File: config.mk
export PLATFORM = asap7
export DESIGN_NAME = spi_slave_flat
export DESIGN_NICKNAME = d
export VERILOG_FILES = /design/src/rtl/spi_slave_if.sv /design/src/rtl/spi_slave.sv /design/src/flat_wrapper.sv
export SDC_FILE = /design/constraint.sdc
export NUM_CORES = 1
export LEC_CHECK = 0
export BUFFER_PORTS_ARGS = -buffer_cell BUFx4_ASAP7_75t_R
export CORE_MARGIN = 1
export CORE_UTILIZATION = 50
export CORNER = BC
export DETAILED_ROUTE_END_ITERATION = 10
export PLACE_DENSITY = 0.72
export SYNTH_ARGS = -nofsm -noshare
export SYNTH_HDL_FRONTEND = slang
export SYNTH_SLANG_ARGS = --single-unit
File: constraint.sdc
# times in ps, capacitances in fF
create_clock -name clk -period 225 [get_ports clk]
set_input_delay 45 -clock clk [delete_from_list [all_inputs] [get_ports clk]]
set_output_delay 45 -clock clk [all_outputs]
set_load 1 [all_outputs]
File: src/rtl/spi_slave_if.sv
// Bus between the SPI responder and its surroundings: serial pins plus tx/rx word handshakes.
`timescale 1ns/1ps
interface spi_slave_if #(
   parameter int W_Data = 32
) ();
   logic              sclk_in, cs_n_in, mosi_in;
   logic              miso_out, miso_oe;
   logic [W_Data-1:0] tx_data;
   logic              tx_valid, tx_ready;
   logic [W_Data-1:0] rx_data;
   logic              rx_valid, rx_ack;
   logic              clr_flags, overrun, underrun;

   modport slave (
      input  sclk_in, cs_n_in, mosi_in, tx_data, tx_valid, rx_ack, clr_flags,
      output miso_out, miso_oe, tx_ready, rx_data, rx_valid, overrun, underrun
   );

   modport master (
      output sclk_in, cs_n_in, mosi_in, tx_data, tx_valid, rx_ack, clr_flags,
      input  miso_out, miso_oe, tx_ready, rx_data, rx_valid, overrun, underrun
   );
endinterface

File: src/rtl/spi_slave.sv
// SPI mode-0 responder: synchronizes sclk/cs_n/mosi into clk and shifts full-duplex
// W_Data-bit words MSB first, with a held rx word and a one-entry tx buffer.
`timescale 1ns/1ps
module spi_slave #(
   parameter int W_Data    = 32,
   parameter int W_Counter = 5,
   parameter int N_Sync    = 2
) (
   input logic        clk,
   input logic        rst,
   spi_slave_if.slave bus
);
   typedef enum logic [1:0] {IDLE, LOAD, SHIFT} state_t;
   localparam logic [W_Counter-1:0] CNT_INIT = W_Counter'(W_Data - 1);

   state_t               state;
   logic [N_Sync-1:0]    sclk_sync, cs_sync, mosi_sync;
   logic                 sclk_prev, cs_prev;
   logic [W_Counter-1:0] counter;
   logic [W_Data-1:0]    tx_shift, rx_shift, tx_buf, rx_data;
   logic                 tx_full, seen_rise;
   logic                 miso, miso_oe, rx_valid, overrun, underrun;

   logic sclk_s, cs_s, mosi_s, sclk_rise, sclk_fall, cs_fall;
   logic load_go, complete, tx_wr;

   assign sclk_s    = sclk_sync[N_Sync-1];
   assign cs_s      = cs_sync[N_Sync-1];
   assign mosi_s    = mosi_sync[N_Sync-1];
   assign sclk_rise = sclk_s & ~sclk_prev;
   assign sclk_fall = ~sclk_s & sclk_prev;
   assign cs_fall   = ~cs_s & cs_prev;
   assign load_go   = (state == LOAD) && !cs_s;
   assign complete  = (state == SHIFT) && !cs_s && sclk_rise && (counter == '0);
   assign tx_wr     = bus.tx_valid && !tx_full;

   // cs_n chain resets to deselected so leaving reset never looks like a select edge
   always_ff @(posedge clk) begin
      if (rst) begin
         sclk_sync <= '0;
         cs_sync   <= '1;
         mosi_sync <= '0;
         sclk_prev <= 1'b0;
         cs_prev   <= 1'b1;
      end else begin
         sclk_sync <= {sclk_sync[N_Sync-2:0], bus.sclk_in};
         cs_sync   <= {cs_sync[N_Sync-2:0], bus.cs_n_in};
         mosi_sync <= {mosi_sync[N_Sync-2:0], bus.mosi_in};
         sclk_prev <= sclk_s;
         cs_prev   <= cs_s;
      end
   end

   always_ff @(posedge clk) begin
      if (rst) begin
         state     <= IDLE;
         counter   <= CNT_INIT;
         tx_shift  <= '0;
         rx_shift  <= '0;
         tx_buf    <= '0;
         tx_full   <= 1'b0;
         seen_rise <= 1'b0;
         miso      <= 1'b0;
         miso_oe   <= 1'b0;
         rx_data   <= '0;
         rx_valid  <= 1'b0;
         overrun   <= 1'b0;
         underrun  <= 1'b0;
      end else begin
         if (load_go && tx_full)
            tx_full <= 1'b0;
         else if (tx_wr) begin
            tx_full <= 1'b1;
            tx_buf  <= bus.tx_data;
         end

         if (complete) begin
            rx_data  <= {rx_shift[W_Data-2:0], mosi_s};
            rx_valid <= 1'b1;
         end else if (bus.rx_ack)
            rx_valid <= 1'b0;

         if (complete && rx_valid && !bus.rx_ack) overrun <= 1'b1;
         else if (bus.clr_flags)                  overrun <= 1'b0;

         if (load_go && !tx_full) underrun <= 1'b1;
         else if (bus.clr_flags)  underrun <= 1'b0;

         if (cs_s) begin
            state   <= IDLE;
            miso_oe <= 1'b0;
         end else begin
            case (state)
               IDLE: if (cs_fall) state <= LOAD;
               LOAD: begin
                  tx_shift  <= tx_full ? tx_buf : '0;
                  miso      <= tx_full & tx_buf[W_Data-1];
                  counter   <= CNT_INIT;
                  miso_oe   <= 1'b1;
                  seen_rise <= 1'b0;
                  state     <= SHIFT;
               end
               SHIFT: begin
                  // The fall trailing the previous word's last rise lands here with
                  // seen_rise clear and must not shift out the freshly loaded MSB.
                  if (sclk_rise) begin
                     rx_shift  <= {rx_shift[W_Data-2:0], mosi_s};
                     seen_rise <= 1'b1;
                     if (counter == '0) state <= LOAD;
                  end else if (sclk_fall && seen_rise) begin
                     tx_shift <= {tx_shift[W_Data-2:0], 1'b0};
                     miso     <= tx_shift[W_Data-2];
                     if (counter != '0) counter <= counter - 1'b1;
                  end
               end
               default: state <= IDLE;
            endcase
         end
      end
   end

   assign bus.miso_out = miso;
   assign bus.miso_oe  = miso_oe;
   assign bus.tx_ready = ~tx_full;
   assign bus.rx_data  = rx_data;
   assign bus.rx_valid = rx_valid;
   assign bus.overrun  = overrun;
   assign bus.underrun = underrun;
endmodule
File: src/flat_wrapper.sv
// flat-port wrapper written by rule: the top's interface ports become plain ports
module spi_slave_flat 
#(
   parameter int W_Data    = 32,
   parameter int W_Counter = 5,
   parameter int N_Sync    = 2
)
  (clk, rst, bus_sclk_in, bus_cs_n_in, bus_mosi_in, bus_tx_data, bus_tx_valid, bus_rx_ack, bus_clr_flags, bus_miso_out, bus_miso_oe, bus_tx_ready, bus_rx_data, bus_rx_valid, bus_overrun, bus_underrun);
  spi_slave_if #(.W_Data(W_Data)) bus_i ();
  input logic clk;
  input logic rst;
  input wire logic [$bits(bus_i.sclk_in)-1:0] bus_sclk_in;
  input wire logic [$bits(bus_i.cs_n_in)-1:0] bus_cs_n_in;
  input wire logic [$bits(bus_i.mosi_in)-1:0] bus_mosi_in;
  input wire logic [$bits(bus_i.tx_data)-1:0] bus_tx_data;
  input wire logic [$bits(bus_i.tx_valid)-1:0] bus_tx_valid;
  input wire logic [$bits(bus_i.rx_ack)-1:0] bus_rx_ack;
  input wire logic [$bits(bus_i.clr_flags)-1:0] bus_clr_flags;
  output wire logic [$bits(bus_i.miso_out)-1:0] bus_miso_out;
  output wire logic [$bits(bus_i.miso_oe)-1:0] bus_miso_oe;
  output wire logic [$bits(bus_i.tx_ready)-1:0] bus_tx_ready;
  output wire logic [$bits(bus_i.rx_data)-1:0] bus_rx_data;
  output wire logic [$bits(bus_i.rx_valid)-1:0] bus_rx_valid;
  output wire logic [$bits(bus_i.overrun)-1:0] bus_overrun;
  output wire logic [$bits(bus_i.underrun)-1:0] bus_underrun;
  assign bus_i.sclk_in = bus_sclk_in;
  assign bus_i.cs_n_in = bus_cs_n_in;
  assign bus_i.mosi_in = bus_mosi_in;
  assign bus_i.tx_data = bus_tx_data;
  assign bus_i.tx_valid = bus_tx_valid;
  assign bus_i.rx_ack = bus_rx_ack;
  assign bus_i.clr_flags = bus_clr_flags;
  assign bus_miso_out = bus_i.miso_out;
  assign bus_miso_oe = bus_i.miso_oe;
  assign bus_tx_ready = bus_i.tx_ready;
  assign bus_rx_data = bus_i.rx_data;
  assign bus_rx_valid = bus_i.rx_valid;
  assign bus_overrun = bus_i.overrun;
  assign bus_underrun = bus_i.underrun;
  spi_slave #(.W_Data(W_Data), .W_Counter(W_Counter), .N_Sync(N_Sync)) u_core (.clk(clk), .rst(rst), .bus(bus_i));
endmodule
File: asap7_excerpts/config.mk
# Some lines of asap7/config.mk
# A value set with ?= is a default, which the design's own settings replace.
export DONT_USE_CELLS          = *x1p*_ASAP7* *xp*_ASAP7*
export DONT_USE_CELLS          += SDF* ICG*
export IO_PLACER_H             ?= M4
export IO_PLACER_V             ?= M5
export PLACE_DENSITY ?= 0.60
export MIN_ROUTING_LAYER       ?= M2
export MIN_CLK_ROUTING_LAYER   ?= M4
export MAX_ROUTING_LAYER       ?= M7
File: asap7_excerpts/tech.lef
# Some lines of asap7/lef/asap7_tech_1x_201209.lef
LAYER M1
  TYPE ROUTING ;
  DIRECTION VERTICAL ;
  PITCH 0.036 ;
  WIDTH 0.018 ;
END M1
LAYER M2
  TYPE ROUTING ;
  DIRECTION HORIZONTAL ;
  WIDTH 0.018 ;
  PITCH 0.045 0.036 ;
END M2
LAYER M3
  TYPE ROUTING ;
  DIRECTION VERTICAL ;
  PITCH 0.036 ;
  WIDTH 0.018 ;
END M3
LAYER M4
  TYPE ROUTING ;
  DIRECTION HORIZONTAL ;
  PITCH 0.048 ;
  WIDTH 0.024 ;
END M4
LAYER M5
  TYPE ROUTING ;
  DIRECTION VERTICAL ;
  PITCH 0.048 ;
  WIDTH 0.024 ;
END M5
LAYER M6
  TYPE ROUTING ;
  DIRECTION HORIZONTAL ;
  PITCH 0.064 ;
  WIDTH 0.032 ;
END M6
LAYER M7
  TYPE ROUTING ;
  DIRECTION VERTICAL ;
  PITCH 0.064 ;
  WIDTH 0.032 ;
  TYPE ROUTING ;
  DIRECTION VERTICAL ;
END M7
# Some lines of asap7/lef/asap7sc7p5t_28_R_1x_220121a.lef
SITE asap7sc7p5t
  CLASS CORE ;
  SIZE 0.054 BY 0.270 ;
END asap7sc7p5t
File: asap7_excerpts/setRC.tcl
# Some lines of asap7/setRC.tcl
# kohm/um and fF/um, for estimates until the routed wires are extracted.
set_layer_rc -layer M2 -resistance 4.62311E-02 -capacitance 1.84542E-01
set_layer_rc -layer M3 -resistance 3.63251E-02 -capacitance 1.53955E-01
set_layer_rc -layer M4 -resistance 2.03083E-02 -capacitance 1.89434E-01
set_layer_rc -layer M5 -resistance 1.93005E-02 -capacitance 1.71593E-01
set_layer_rc -layer M6 -resistance 1.18619E-02 -capacitance 1.76146E-01
set_layer_rc -layer M7 -resistance 1.25311E-02 -capacitance 1.47030E-01
set_wire_rc -signal -resistance 3.23151E-02 -capacitance 1.73323E-01
set_wire_rc -clock -resistance 5.13971E-02 -capacitance 1.44549E-01
File: asap7_excerpts/cells.lib
/* Parts of the Liberty data used for synthesis and timing (excerpt, values as in the source). It
   holds, for a selection of cell families, the type with the most instances after synthesis (run
   1). It also covers part of the worst setup path after synthesis (run 1). Some of that path's arcs
   have their delay table, with only the index points near the path's slews and loads. The other
   tables are samples, cut to their first index points. All files have the units and conditions of
   the first. Everything else is left out. */
/* asap7/lib/NLDM/asap7sc7p5t_AO_RVT_FF_nldm_211120.lib.gz */
library (asap7sc7p5t_AO_RVT_FF_nldm_211120) {
  delay_model : table_lookup;
  capacitive_load_unit (1,ff);
  leakage_power_unit : "1pW";
  time_unit : "1ps";
  voltage_unit : "1V";
  input_threshold_pct_fall : 50;
  input_threshold_pct_rise : 50;
  nom_temperature : 0;
  nom_voltage : 0.77;
  output_threshold_pct_fall : 50;
  output_threshold_pct_rise : 50;
  slew_lower_threshold_pct_fall : 10;
  slew_lower_threshold_pct_rise : 10;
  slew_upper_threshold_pct_fall : 90;
  slew_upper_threshold_pct_rise : 90;
  operating_conditions (PVT_0P77V_0C) {
    process : 1;
    temperature : 0;
    voltage : 0.77;
  }
  lu_table_template (delay_template_7x7_x1) {
    variable_1 : input_net_transition;
    variable_2 : total_output_net_capacitance;
  }
  cell (AOI211x1_ASAP7_75t_R) {
    area : 0.17496;
    pin (Y) {
      direction : output;
      function : "(!A1 * !B * !C) + (!A2 * !B * !C)";
      timing () {
        related_pin : "A1";
        timing_sense : negative_unate;
        timing_type : combinational;
        cell_fall (delay_template_7x7_x1) {
          index_1 ("10, 20");
          index_2 ("0.72, 1.44, 2.88");
          values ( \
            "12.0943, 15.143, 21.05", \
            "13.9119, 17.0942, 22.98" \
          );
        }
      }
    }
    pin (A1) {
      direction : input;
      capacitance : 0.91577;
    }
    pin (A2) {
      direction : input;
      capacitance : 0.997;
    }
    pin (B) {
      direction : input;
      capacitance : 0.975073;
    }
    pin (C) {
      direction : input;
      capacitance : 1.05968;
    }
  }
}
/* asap7/lib/NLDM/asap7sc7p5t_INVBUF_RVT_FF_nldm_220122.lib.gz */
library (asap7sc7p5t_INVBUF_RVT_FF_nldm_211120) {
  lu_table_template (delay_template_7x7_x1) {
    variable_1 : input_net_transition;
    variable_2 : total_output_net_capacitance;
  }
  cell (BUFx6f_ASAP7_75t_R) {
    area : 0.1458;
    pin (Y) {
      direction : output;
      function : "A";
      timing () {
        related_pin : "A";
        timing_sense : positive_unate;
        timing_type : combinational;
        cell_rise (delay_template_7x7_x1) {
          index_1 ("20, 40, 80");
          index_2 ("2.88, 5.76, 11.52, 23.04");
          values ( \
            "15.2904, 17.0001, 19.9247, 25.3504", \
            "18.7636, 20.5212, 23.5191, 28.9429", \
            "23.2679, 25.1298, 28.2278, 33.6601" \
          );
        }
      }
    }
    pin (A) {
      direction : input;
      capacitance : 1.33316;
    }
  }
  cell (INVx1_ASAP7_75t_R) {
    area : 0.04374;
    leakage_power () {
      value : 32.6162;
    }
    pin (Y) {
      direction : output;
      function : "!A";
    }
    pin (A) {
      direction : input;
      capacitance : 0.683716;
    }
  }
  cell (INVx3_ASAP7_75t_R) {
    area : 0.0729;
    pin (Y) {
      direction : output;
      function : "!A";
      timing () {
        related_pin : "A";
        timing_sense : negative_unate;
        timing_type : combinational;
        cell_fall (delay_template_7x7_x1) {
          index_1 ("10, 20, 40");
          index_2 ("5.76, 11.52");
          values ( \
            "8.99894, 13.435", \
            "11.5694, 16.7122", \
            "14.8628, 21.7159" \
          );
        }
      }
    }
    pin (A) {
      direction : input;
      capacitance : 1.95945;
    }
  }
}
/* asap7/lib/NLDM/asap7sc7p5t_OA_RVT_FF_nldm_211120.lib.gz */
library (asap7sc7p5t_OA_RVT_FF_nldm_211120) {
  lu_table_template (delay_template_7x7_x1) {
    variable_1 : input_net_transition;
    variable_2 : total_output_net_capacitance;
  }
  power_lut_template (power_template_7x7_x1) {
    variable_1 : input_transition_time;
    variable_2 : total_output_net_capacitance;
  }
  cell (OA211x2_ASAP7_75t_R) {
    area : 0.11664;
    leakage_power () {
      value : 109.87;
    }
    pin (Y) {
      direction : output;
      function : "(A1 * B * C) + (A2 * B * C)";
      internal_power () {
        related_pin : "C";
        when : "(!A1 * A2 * B)";
        rise_power (power_template_7x7_x1) {
          index_1 ("5, 10");
          index_2 ("1.44, 2.88");
          values ( \
            "0.241871, 0.248194", \
            "0.239628, 0.245737" \
          );
        }
      }
    }
    pin (A1) {
      direction : input;
      capacitance : 0.541166;
    }
    pin (A2) {
      direction : input;
      capacitance : 0.570419;
    }
    pin (B) {
      direction : input;
      capacitance : 0.437017;
    }
    pin (C) {
      direction : input;
      capacitance : 0.447261;
    }
  }
  cell (OAI21x1_ASAP7_75t_R) {
    area : 0.11664;
    pin (Y) {
      direction : output;
      function : "(!A1 * !A2) + (!B)";
      timing () {
        related_pin : "A2";
        timing_sense : negative_unate;
        timing_type : combinational;
        cell_rise (delay_template_7x7_x1) {
          index_1 ("5, 10, 20");
          index_2 ("5.76, 11.52");
          values ( \
            "20.5259, 35.1274", \
            "21.754, 36.3768", \
            "24.1873, 38.8103" \
          );
        }
      }
    }
    pin (A1) {
      direction : input;
      capacitance : 1.23921;
    }
    pin (A2) {
      direction : input;
      capacitance : 1.07892;
    }
    pin (B) {
      direction : input;
      capacitance : 1.37889;
    }
  }
}
/* asap7/lib/NLDM/asap7sc7p5t_SIMPLE_RVT_FF_nldm_211120.lib.gz */
library (asap7sc7p5t_SIMPLE_RVT_FF_nldm_250407) {
  lu_table_template (delay_template_7x7) {
    variable_1 : input_net_transition;
    variable_2 : total_output_net_capacitance;
  }
  cell (OR4x2_ASAP7_75t_R) {
    area : 0.11664;
    pin (Y) {
      direction : output;
      function : "(A) + (B) + (C) + (D)";
      timing () {
        related_pin : "B";
        timing_sense : positive_unate;
        timing_type : combinational;
        cell_fall (delay_template_7x7) {
          index_1 ("10, 20");
          index_2 ("2.88, 5.76, 11.52");
          values ( \
            "34.1029, 39.3493, 47.9398", \
            "36.2135, 41.4584, 50.0531" \
          );
        }
      }
    }
    pin (A) {
      direction : input;
      capacitance : 0.656953;
    }
    pin (B) {
      direction : input;
      capacitance : 0.61397;
    }
    pin (C) {
      direction : input;
      capacitance : 0.611683;
    }
    pin (D) {
      direction : input;
      capacitance : 0.629715;
    }
  }
}
/* asap7/lib/NLDM/asap7sc7p5t_SEQ_RVT_FF_nldm_220123.lib */
library (asap7sc7p5t_SEQ_RVT_FF_nldm_220123) {
  lu_table_template (delay_template_7x7) {
    variable_1 : input_net_transition;
    variable_2 : total_output_net_capacitance;
  }
  power_lut_template (passive_power_template_7x1) {
    variable_1 : input_transition_time;
  }
  cell (DFFHQNx1_ASAP7_75t_R) {
    area : 0.2916;
    leakage_power () {
      value : 150.698;
    }
    pin (QN) {
      direction : output;
      function : "IQN";
      timing () {
        related_pin : "CLK";
        timing_sense : non_unate;
        timing_type : rising_edge;
        cell_rise (delay_template_7x7) {
          index_1 ("5, 10");
          index_2 ("2.88, 5.76");
          values ( \
            "42.5329, 51.6495", \
            "44.0722, 53.2093" \
          );
        }
      }
    }
    pin (CLK) {
      direction : input;
      capacitance : 0.52201;
      internal_power () {
        when : "(!D * !QN)";
        fall_power (passive_power_template_7x1) {
          index_1 ("5, 10, 20");
          values ( \
            "0.729938, 0.724046, 0.718802" \
          );
        }
      }
    }
    pin (D) {
      direction : input;
      capacitance : 0.62135;
    }
    ff (IQN,IQNN) {
      clocked_on : "CLK";
      next_state : "!D";
    }
  }
}
# [The excerpt's cells in the synthesized netlist (run 1)]
[synth_cell_usage] cell="DFFHQNx1" n=148 total_area_um2=43.157
[synth_cell_usage] cell="OA211x2" n=128 total_area_um2=14.930
[synth_cell_usage] cell="INVx1" n=82 total_area_um2=3.587
[synth_cell_usage] cell="AOI211x1" n=31 total_area_um2=5.424
[synth_cell_usage] cell="BUFx6f" n=7 total_area_um2=1.021
[synth_cell_usage] cell="OAI21x1" n=1 total_area_um2=0.117
[synth_cell_usage] cell="OR4x2" n=1 total_area_um2=0.117
[synth_cell_usage] cell="INVx3" n=1 total_area_um2=0.073
[synth_cell_usage] cell="other types (22)" n=307 total_area_um2=27.717
[synth_cell_usage] cell="all cells" n=706 total_area_um2=96.141

# [Cell delays on the worst setup path before layout (run 1)]
# Ideal clock, no wire load.
[synth_launch] path_kind="register to register" launch_clock_arrival_ps=0.0
[synth_path_arcs] cell="DFFHQNx1" arc="CLK to QN" edge_in_out="rise to rise" in_slew_ps=0.0 load_fF=4.73 cell_delay_ps=46.8 out_arrival_ps=46.8
[synth_path_arcs] cell="INVx3" arc="A to Y" edge_in_out="rise to fall" in_slew_ps=36.2 load_fF=6.35 cell_delay_ps=14.9 out_arrival_ps=61.7
[synth_path_arcs] cell="OR4x2" arc="B to Y" edge_in_out="fall to fall" in_slew_ps=18.5 load_fF=3.95 cell_delay_ps=37.8 out_arrival_ps=99.6
[synth_path_arcs] cell="OAI21x1" arc="A2 to Y" edge_in_out="fall to rise" in_slew_ps=18.8 load_fF=7.36 cell_delay_ps=28.0 out_arrival_ps=127.6
[synth_path_arcs] cell="BUFx6f" arc="A to Y" edge_in_out="rise to rise" in_slew_ps=49.1 load_fF=9.40 cell_delay_ps=23.5 out_arrival_ps=151.0
[synth_path_arcs] cell="AOI211x1" arc="A1 to Y" edge_in_out="rise to fall" in_slew_ps=13.9 load_fF=0.62 cell_delay_ps=12.4 out_arrival_ps=163.4
[synth_path_end] arrival_ps=163.4 required_ps=212.7 setup_slack_ps=49.3

==> results of run 1 <==
cells in the mapped netlist, types with 5 or more instances:
library cell  number  area share
AND3x1            36       0.033
AO211x2            5       0.012
OR2x2             35       0.032
NAND2x1           71       0.065
BUFx6f             7       0.011
INVx1             82       0.037
AO21x1            66       0.060
AND2x2             5      0.0045
BUFx2             49       0.037
NOR2x1             8      0.0073
OA211x2          128        0.16
BUFx3              9      0.0082
DFFHQNx1         148        0.45
AOI211x1          31       0.056
final cells by class:
class | count | area [µm²] | share of cell area
Multi-Input combinational cell | 408 | 43.8 | 0.394
Sequential cell | 148 | 43.2 | 0.388
Timing Repair Buffer | 103 | 10.6 | 0.0955
Clock buffer | 21 | 4.80 | 0.0432
Inverter | 84 | 3.76 | 0.0338
Tap cell | 102 | 2.97 | 0.0268
Clock inverter | 11 | 2.04 | 0.0184
routing by layer:
metal,global-route usage,up-vias,part of all wire
M3,0.161,314,0.49
M1,-,2561,-
M4,0.0311,70,0.077
M2,0.196,3461,0.40
M5,0.0255,0,0.036
M6,0,0,0
M7,0,-,0
how the worst max path moves through the flow:
| stage | from | endpoint | slack [ps] | depth (start not counted) |
|---|---|---|---|---|
| 6_report | u_core.tx_full | bus_tx_ready | 8 | 2 |
| 5_1_grt | u_core.tx_full | bus_tx_ready | 0.05 | 2 |
| 4_1_cts | u_core.tx_full | bus_tx_ready | 4 | 2 |
| 3_5_place_dp | u_core.counter[0] | u_core.bus.rx_data[10] | 23 | 3 |
| 3_3_place_gp | u_core.counter[0] | u_core.bus.rx_data[9] | 28 | 3 |
| 2_1_floorplan | u_core.cs_sync[1] | u_core.tx_shift[21] | 49 | 5 |
cell usage in the layout (no fill, tap or decap), types with 5 or more instances in the layout:
master and count:
BUFx3 14, AO21x1 66, DFFHQNx1 148, AND2x2 5, BUFx4 78, AO211x2 5, AOI211x1 31, BUFx10 16
NAND2x1 70, BUFx6f 9, NOR2x1 8, OA211x2 128, INVx1 81, OR2x2 35, AND3x1 36
critical path: stages (launching register included):
cell      delay (ps)
DFFHQNx1          45
BUFx3             36
BUFx4             29
sequential cells by signal, indices dropped and copies added, names as in the netlist, 2 cells and up:
register and cells:
u_core.mosi_sync 2, u_core.cs_sync 2, u_core.tx_buf 32, u_core.tx_shift 31
u_core.sclk_sync 2, u_core.rx_shift 31, u_core.counter 5, u_core.state 2
u_core.bus.rx_data 32
power by group through the flow:
stage               combinational [mW]  sequential, mW  clock [mW]
CTS                              0.138            1.04        1.12
finish                           0.138            1.04        1.11
floorplan                        0.107            1.07           0
detailed placement               0.137            1.07           0
global placement                 0.136            1.07           0
global route                     0.145            1.04        1.15
cells by family after synthesis:
family                 synth area share
AND/OR/NAND/NOR                   0.153
buffers and inverters            0.0961
flip-flops                        0.449
AO/OA/AOI/OAI                     0.302
through the flow:
step / instance area [µm²] / instances / total power [mW] / util
global route: 111 / 877 / 2.33 / 0.584
CTS: 111 / 876 / 2.29 / 0.583
global placement: 104 / 842 / 1.20 / 0.547
detailed placement: 104 / 842 / 1.21 / 0.547
floorplan: 96.1 / 706 / 1.17 / -
finish: 111 / 877 / 2.28 / 0.584
==> results_dict.tcl, run 1 <==
set metrics [dict create \
    crit_path_start_kind "flip-flop" \
    worst_pin_slew_ps 126 \
    p_comb_frac 0.061 \
    hold_depth 2 \
    async_reset_ff_frac 0 \
    route.final.wire_length_um 1690 \
    intPower_mw 1.74 \
    post_drt_wl_per_cell_um 1.93 \
    clock_path_buffers 2 \
    post-route-min-period_ps 217 \
    setup_ws_ps 7.93 \
    fp-row-count 51 \
    fmaxAchievable_mhz 4610 \
    ys.flop_type "DFFHQNx1" \
    skew_ps 4.00 \
    finalNetCount 802 \
    finalCritPeriodShare 0.965 \
    gp_congestion 0.555 \
    numCtsBuffers 17 \
    setup_viol 0 \
    nFillCells 956 \
    grt_setup_unrepaired "no" \
    fp.dieArea_um2 252 \
    track_usage 0.0842 \
    via_count 6406 \
    pwr_density_cell_nw_per_um2 20500 \
    clock_sinks 148 \
    grt-ovfl-total 0 \
    hp-class "primary input to flip-flop" \
    cts_hold_buf 2 \
    cts_root_buffer "BUFx4" \
    dp_slack_ps 22.6 \
    hp-start "bus_tx_data[26]" \
    hold_violations 0 \
    cts_resized 0 \
    r2r_start "u_core.counter[0]" \
    ff2ff_path_depth 3 \
    synth_seq_area_share 0.449 \
    required_ps 180 \
    insertion_delay_ps 63 \
    drv_cap 0 \
    syn-num-nets 746 \
    netlist_area_um2 96.1 \
    route.m4.wl_um 130 \
    path_clk_slew_ps 13 \
    ir_drop_mv 6.97 \
    cts_setup_buffers 0 \
    drt.antenna.violating_nets 0 \
    worst_ep_arrival_time_ps 172 \
    ios 78 \
    p_sw_frac 0.235 \
    synth_cell_types 30 \
    grt_pass1_wl_um 2790 \
    grt_max_degree 49 \
    pwr-share-clk 0.485 \
    finalSetupTns_ps 0 \
    die_w_um 15.9 \
    r2r_setup_slack_ps 24 \
    drive_gt1_frac 0.412 \
    ys_ff_latch 148 \
    m3_length_um 821 \
    crit_type "flip-flop to primary output" \
    die_height_um 15.9 \
    syn_inst 706 \
    grt_pass1_vias 6149 \
    hold-path-endpoint "u_core.tx_buf[26]" \
    relSlewSlack 0.605 \
    port_buffers 77 \
    start_util 0.505 \
    drcViolationCount 0 \
    antennaDiodeCount 0 \
    slew_viol_final 0 \
    total_leakage_power_nw 76.8 \
    first_iter_violations 216 \
    area_growth_pct 15.6 \
    reg2reg_to "u_core.bus.rx_data[13]" \
    coreArea_um2 190 \
    cts_tree "done" \
    hpwl_um 1110 \
    viasPerCell 7.30 \
    critPathMaxFanout 35 \
    seqPwrFrac 0.455 \
    status "completed" \
    critPathCaptureType "primary output" \
    m2_length_um 677 \
    avgSynthCellArea_um2 0.136 \
    h-tree-depth 4 \
    first_pass_iters 4 \
    timing.hold.ws_ps 6.48 \
    switching_power_mw 0.537 \
    yosysWarnings 1 \
]
Note: power is estimated with default switching activity, not from simulation.
==> inputs of run 2 (changes only) <==
- CORE_UTILIZATION: 50 -> 40
- PLACE_DENSITY: 0.72 -> 0.61
==> run 2 against run 1 <==
Total power up 2.3%. Worst hold slack better by 0.56 ps. Final area up 0.28%. First-iteration DRC count down 27%. Combinational power about the same. Sequential cell count unchanged. Non-clock buffer count unchanged. Count of clock-buffer cells in the layout unchanged. Sequential share of layout area down 0.11 points. Via count down 1.2%. Critical path type unchanged. Critical endpoint unchanged. Largest cell class unchanged.
==> results_dict.tcl, run 2 (synthesis results as in run 1) <==
set metrics [dict create \
    crit_type "flip-flop to primary output" \
    fp.dieArea_um2 306 \
    grt_use_m3 0.140 \
    drv_cap 0 \
    hold_violations 0 \
    route.final.wire_length_um 1760 \
    grt-ovfl-total 0 \
    globalRoutem2Util 0.169 \
    fmaxAchievable_mhz 4660 \
    drcViolationCount 0 \
    crit_cells 2 \
    area_growth_pct 15.9 \
    ff2ff_path_depth 4 \
    path_clk_slew_ps 14 \
    finalSetupTns_ps 0 \
    hpwl_um 1140 \
    grt_pass1_vias 6139 \
    first_pass_iters 4 \
    first_iter_violations 157 \
    port_buffers 77 \
    die_w_um 17.5 \
    numCtsBuffers 17 \
    h-tree-depth 4 \
    slowest_delay_ps 45 \
    gp_congestion 0.530 \
    cts_tree "done" \
    m3_length_um 850 \
    slew_viol_final 0 \
    insertion_delay_ps 62 \
    fp-row-count 57 \
    critPathCaptureType "primary output" \
    finalNetCount 802 \
    viasPerCell 7.12 \
    ir_drop_mv 7.60 \
    m2_length_um 744 \
    ios 78 \
    post-route-min-period_ps 214 \
    hp-class "primary input to flip-flop" \
    drive_gt1_frac 0.412 \
    clock_sinks 148 \
    skew_ps 4.40 \
    layout.cells.non_filler 889 \
    crit_path_start_kind "flip-flop" \
    setup_viol 0 \
    clock_path_buffers 2 \
    m4_usage 0.0208 \
    hold_depth 3 \
    pwr_density_cell_nw_per_um2 20900 \
    worst_ep_arrival_time_ps 169 \
    grt_max_degree 45 \
    final_cell_mix "DFFHQNx1, OA211x2, INVx1, BUFx4, NAND2x1" \
    start_util 0.404 \
    drt.antenna.violating_nets 0 \
    route.m4.wl_um 109 \
    total_leakage_power_nw 77.2 \
    post_drt_wl_per_cell_um 1.97 \
    finalCritPeriodShare 0.953 \
    timing.hold.ws_ps 7.05 \
    grt_pass1_wl_um 2890 \
    via_count 6331 \
    path_buf_inv 2 \
    worst_pin_slew_ps 148 \
    track_usage 0.0715 \
    critPathTopFamily "buffers and inverters" \
    placed_cells 854 \
    antennaDiodeCount 0 \
    critPathMaxFanout 35 \
    status "completed" \
    critPathSlowestCell "DFFHQNx1" \
    die_height_um 17.5 \
    cts_setup_buffers 0 \
    cts_root_buffer "BUFx4" \
    final_common_cell "DFFHQNx1" \
    grt.busiest_layer "M2" \
    required_ps 180 \
    coreArea_um2 238 \
    grt_setup_unrepaired "no" \
    top_regs "u_core.bus.rx_data x32, u_core.tx_buf x32" \
    relSlewSlack 0.537 \
    cp_cell_sequence "BUFx4f -> BUFx4" \
]
## run 2: layer usage
metal  up-vias  share of wire
M7           -              0
M2        3451           0.42
M1        2561              -
M4          63          0.062
M3         256           0.48
M6           0              0
M5           0          0.029
## run 2: what timing repair did
action                     in CTS  in global routing
setup endpoints to repair       0                  1
hold endpoints to repair        2                  1
hold buffers                    2                  1
gates resized for setup         0                  1
## run 2: final timing paths
| check | startpoint | endpoint | slack [ps] |
|---|---|---|---|
| max | u_core.tx_full | bus_tx_ready | 11 |
| max reg2reg | u_core.sclk_sync[1] | u_core.bus.rx_data[21] | 21 |
| min reg2reg | u_core.mosi_sync[0] | u_core.mosi_sync[1] | 32 |
| min | bus_rx_ack | u_core.bus.rx_valid | 7 |
## run 2: area by class of cell
| class | instances | area (µm²) |
|---|---|---|
| Clock buffer | 21 | 5.12 |
| Clock inverter | 11 | 1.59 |
| Fill cell | 1146 | 126 |
| Inverter | 84 | 3.76 |
| Multi-Input combinational cell | 408 | 43.8 |
| Sequential cell | 148 | 43.2 |
| Tap cell | 114 | 3.32 |
| Timing Repair Buffer | 103 | 10.7 |
## run 2: worst register-to-register path: cells and delay by family (launching register included)
kind	cells	stage delay, ps
AO/OA/AOI/OAI	1	37
buffers and inverters	1	16
AND/OR/NAND/NOR	2	99
flip-flops	1	43
## run 2: stage by stage
step           total power, mW  instance area, µm²  setup slack, ps   util
2_1_floorplan             1.17                96.1             49.3      -
5_1_grt                   2.38                 111             3.76  0.469
3_3_place_gp              1.21                 104             21.7  0.440
6_report                  2.33                 111             10.6  0.469
3_5_place_dp              1.21                 104             18.9  0.440
4_1_cts                   2.34                 111             3.29  0.468
## run 2: where the power goes
group	internal, mW	switching, mW	total, mW
clock network	0.694	0.460	1.15
logic	0.0759	0.0646	0.141
registers	1.02	0.0164	1.04
total	1.79	0.541	2.33
==> inputs of run 3 (changes only) <==
- GPL_TIMING_DRIVEN: default -> 0
- MAX_ROUTING_LAYER: default -> M5
==> run 3 against run 2 <==
Combinational power is 4% higher. Core utilization grew 0.68 points. Sequential share of layout area fell by 0.55 points. Final cell count grew 4.6%. Worst hold slack worse by 3.7 ps. Largest cell class unchanged. Largest power group is now sequential cells.
==> results_dict.tcl, run 3 (synthesis results as in run 1) <==
set metrics [dict create \
    status "completed" \
    crit_type "flip-flop to flip-flop" \
    top_layer "M5" \
    post_drt_wl_per_cell_um 2.05 \
    drcViolationCount 0 \
    coreArea_um2 238 \
    m3_length_um 884 \
    hold_violations 0 \
    finalCritPeriodShare 0.876 \
    path_clk_slew_ps 12 \
    route.final.wire_length_um 1910 \
    fmaxAchievable_mhz 5070 \
    first_pass_iters 4 \
    finalSetupTns_ps 0 \
    power_mw 2.18 \
    cts_setup_buffers 0 \
    track_usage 0.102 \
    grt_setup_unrepaired "no" \
    numCtsBuffers 17 \
    crit_path_start_kind "flip-flop" \
    grt_pass1_vias 6323 \
    grt_pass1_wl_um 3120 \
    route.m4.wl_um 95 \
    via_count 6643 \
    final_common_cell "DFFHQNx1" \
    total_leakage_power_nw 78.6 \
    ir_drop_mv 6.98 \
    die_height_um 17.5 \
    slew_viol_final 0 \
    fp-row-count 57 \
    drv_cap 0 \
    relSlewSlack 0.759 \
    grt_max_degree 17 \
    die_w_um 17.5 \
    viasPerCell 7.14 \
    drt.antenna.violating_nets 0 \
    post-route-min-period_ps 197 \
    fp.dieArea_um2 306 \
    cts_tree "done" \
    final_cell_mix "DFFHQNx1, OA211x2, INVx1, BUFx4, NAND2x1" \
    start_util 0.404 \
    worst_pin_slew_ps 77.0 \
    hpwl_um 1390 \
    top_regs "u_core.bus.rx_data x32, u_core.tx_buf x32" \
    grt-ovfl-total 0 \
    finalNetCount 843 \
    pwr_density_cell_nw_per_um2 19300 \
    port_buffers 76 \
    hp-class "primary input to flip-flop" \
    skew_ps 4.16 \
    clock_path_buffers 2 \
    antennaDiodeCount 0 \
    required_ps 282 \
    insertion_delay_ps 63 \
    h-tree-depth 4 \
    critPathCaptureType "flip-flop" \
    drive_gt1_frac 0.439 \
    first_iter_violations 207 \
    setup_viol 0 \
    clock_sinks 148 \
    critPathMaxFanout 10 \
    gp_congestion 0.560 \
    cts_hold_buf 2 \
    cts_root_buffer "BUFx4" \
    cts_resized 0 \
    ios 78 \
    worst_ep_arrival_time_ps 254 \
    area_growth_pct 17.6 \
    m2_length_um 871 \
]
run 3: cell count changes in the layout (fill, tap and decap cells not counted), moves of 2 or more:
| cell | change |
|---|---|
| BUFx3 | -3 |
| INVx5 | +3 |
| BUFx2 | +50 |
| BUFx6f | -3 |
| BUFx24 | -3 |
| INVx6 | -2 |
run 3: where the power goes:
group          total, mW  internal [mW]  switching, mW
sequential          1.04           1.02         0.0156
clock              0.994          0.556          0.439
combinational      0.147         0.0782         0.0689
total               2.18           1.65          0.523
run 3: cell type report:
type	instances	area (µm²)
repair buffers	78	7.90
inverters	84	3.75
multi-input cells	408	43.7
flip-flops and latches	148	43.2
well taps	114	3.32
plain buffers	66	5.50
clock inverters	11	1.52
clock buffers	21	4.18
fillers	1201	125
run 3: path summary, 6_finish.rpt:
check,endpoint,start,depth (start not counted),slack [ps]
worst max register to register,u_core.tx_shift[28],u_core.cs_sync[1],5,28
worst min register to register,u_core.cs_sync[1],u_core.cs_sync[0],1,32
worst max-delay path,u_core.tx_shift[28],u_core.cs_sync[1],5,28
worst min-delay path,u_core.cs_sync[0],bus_cs_n_in,2,3
run 3: stage by stage:
stage               setup WS (ps)  area [µm²]   util  hold slack (ps)  cells
finish                       27.9         113  0.476             3.37    930
global route                 20.5         113  0.476            0.659    930
CTS                          29.9         113  0.476             2.00    930
detailed placement           26.3         107  0.451             31.4    896
global placement             28.8         107  0.451             31.8    896
floorplan                    49.3        96.1      -             30.4    706
run 3: metal layers:
| layer | GRT usage | up-vias |
|---|---|---|
| M2 | 0.194 | 3665 |
| M1 | - | 2643 |
| M4 | 0.0205 | 66 |
| M5 | 0.0211 | 0 |
| M7 | - | - |
| M6 | - | 0 |
| M3 | 0.147 | 269 |
run 3: worst max-delay path, stage by stage (launching register included):
cell,delay (ps)
DFFHQNx1,54
INVx3,17
OR4x2,41
OAI21x1,34
BUFx6f,25
AOI211x1,15
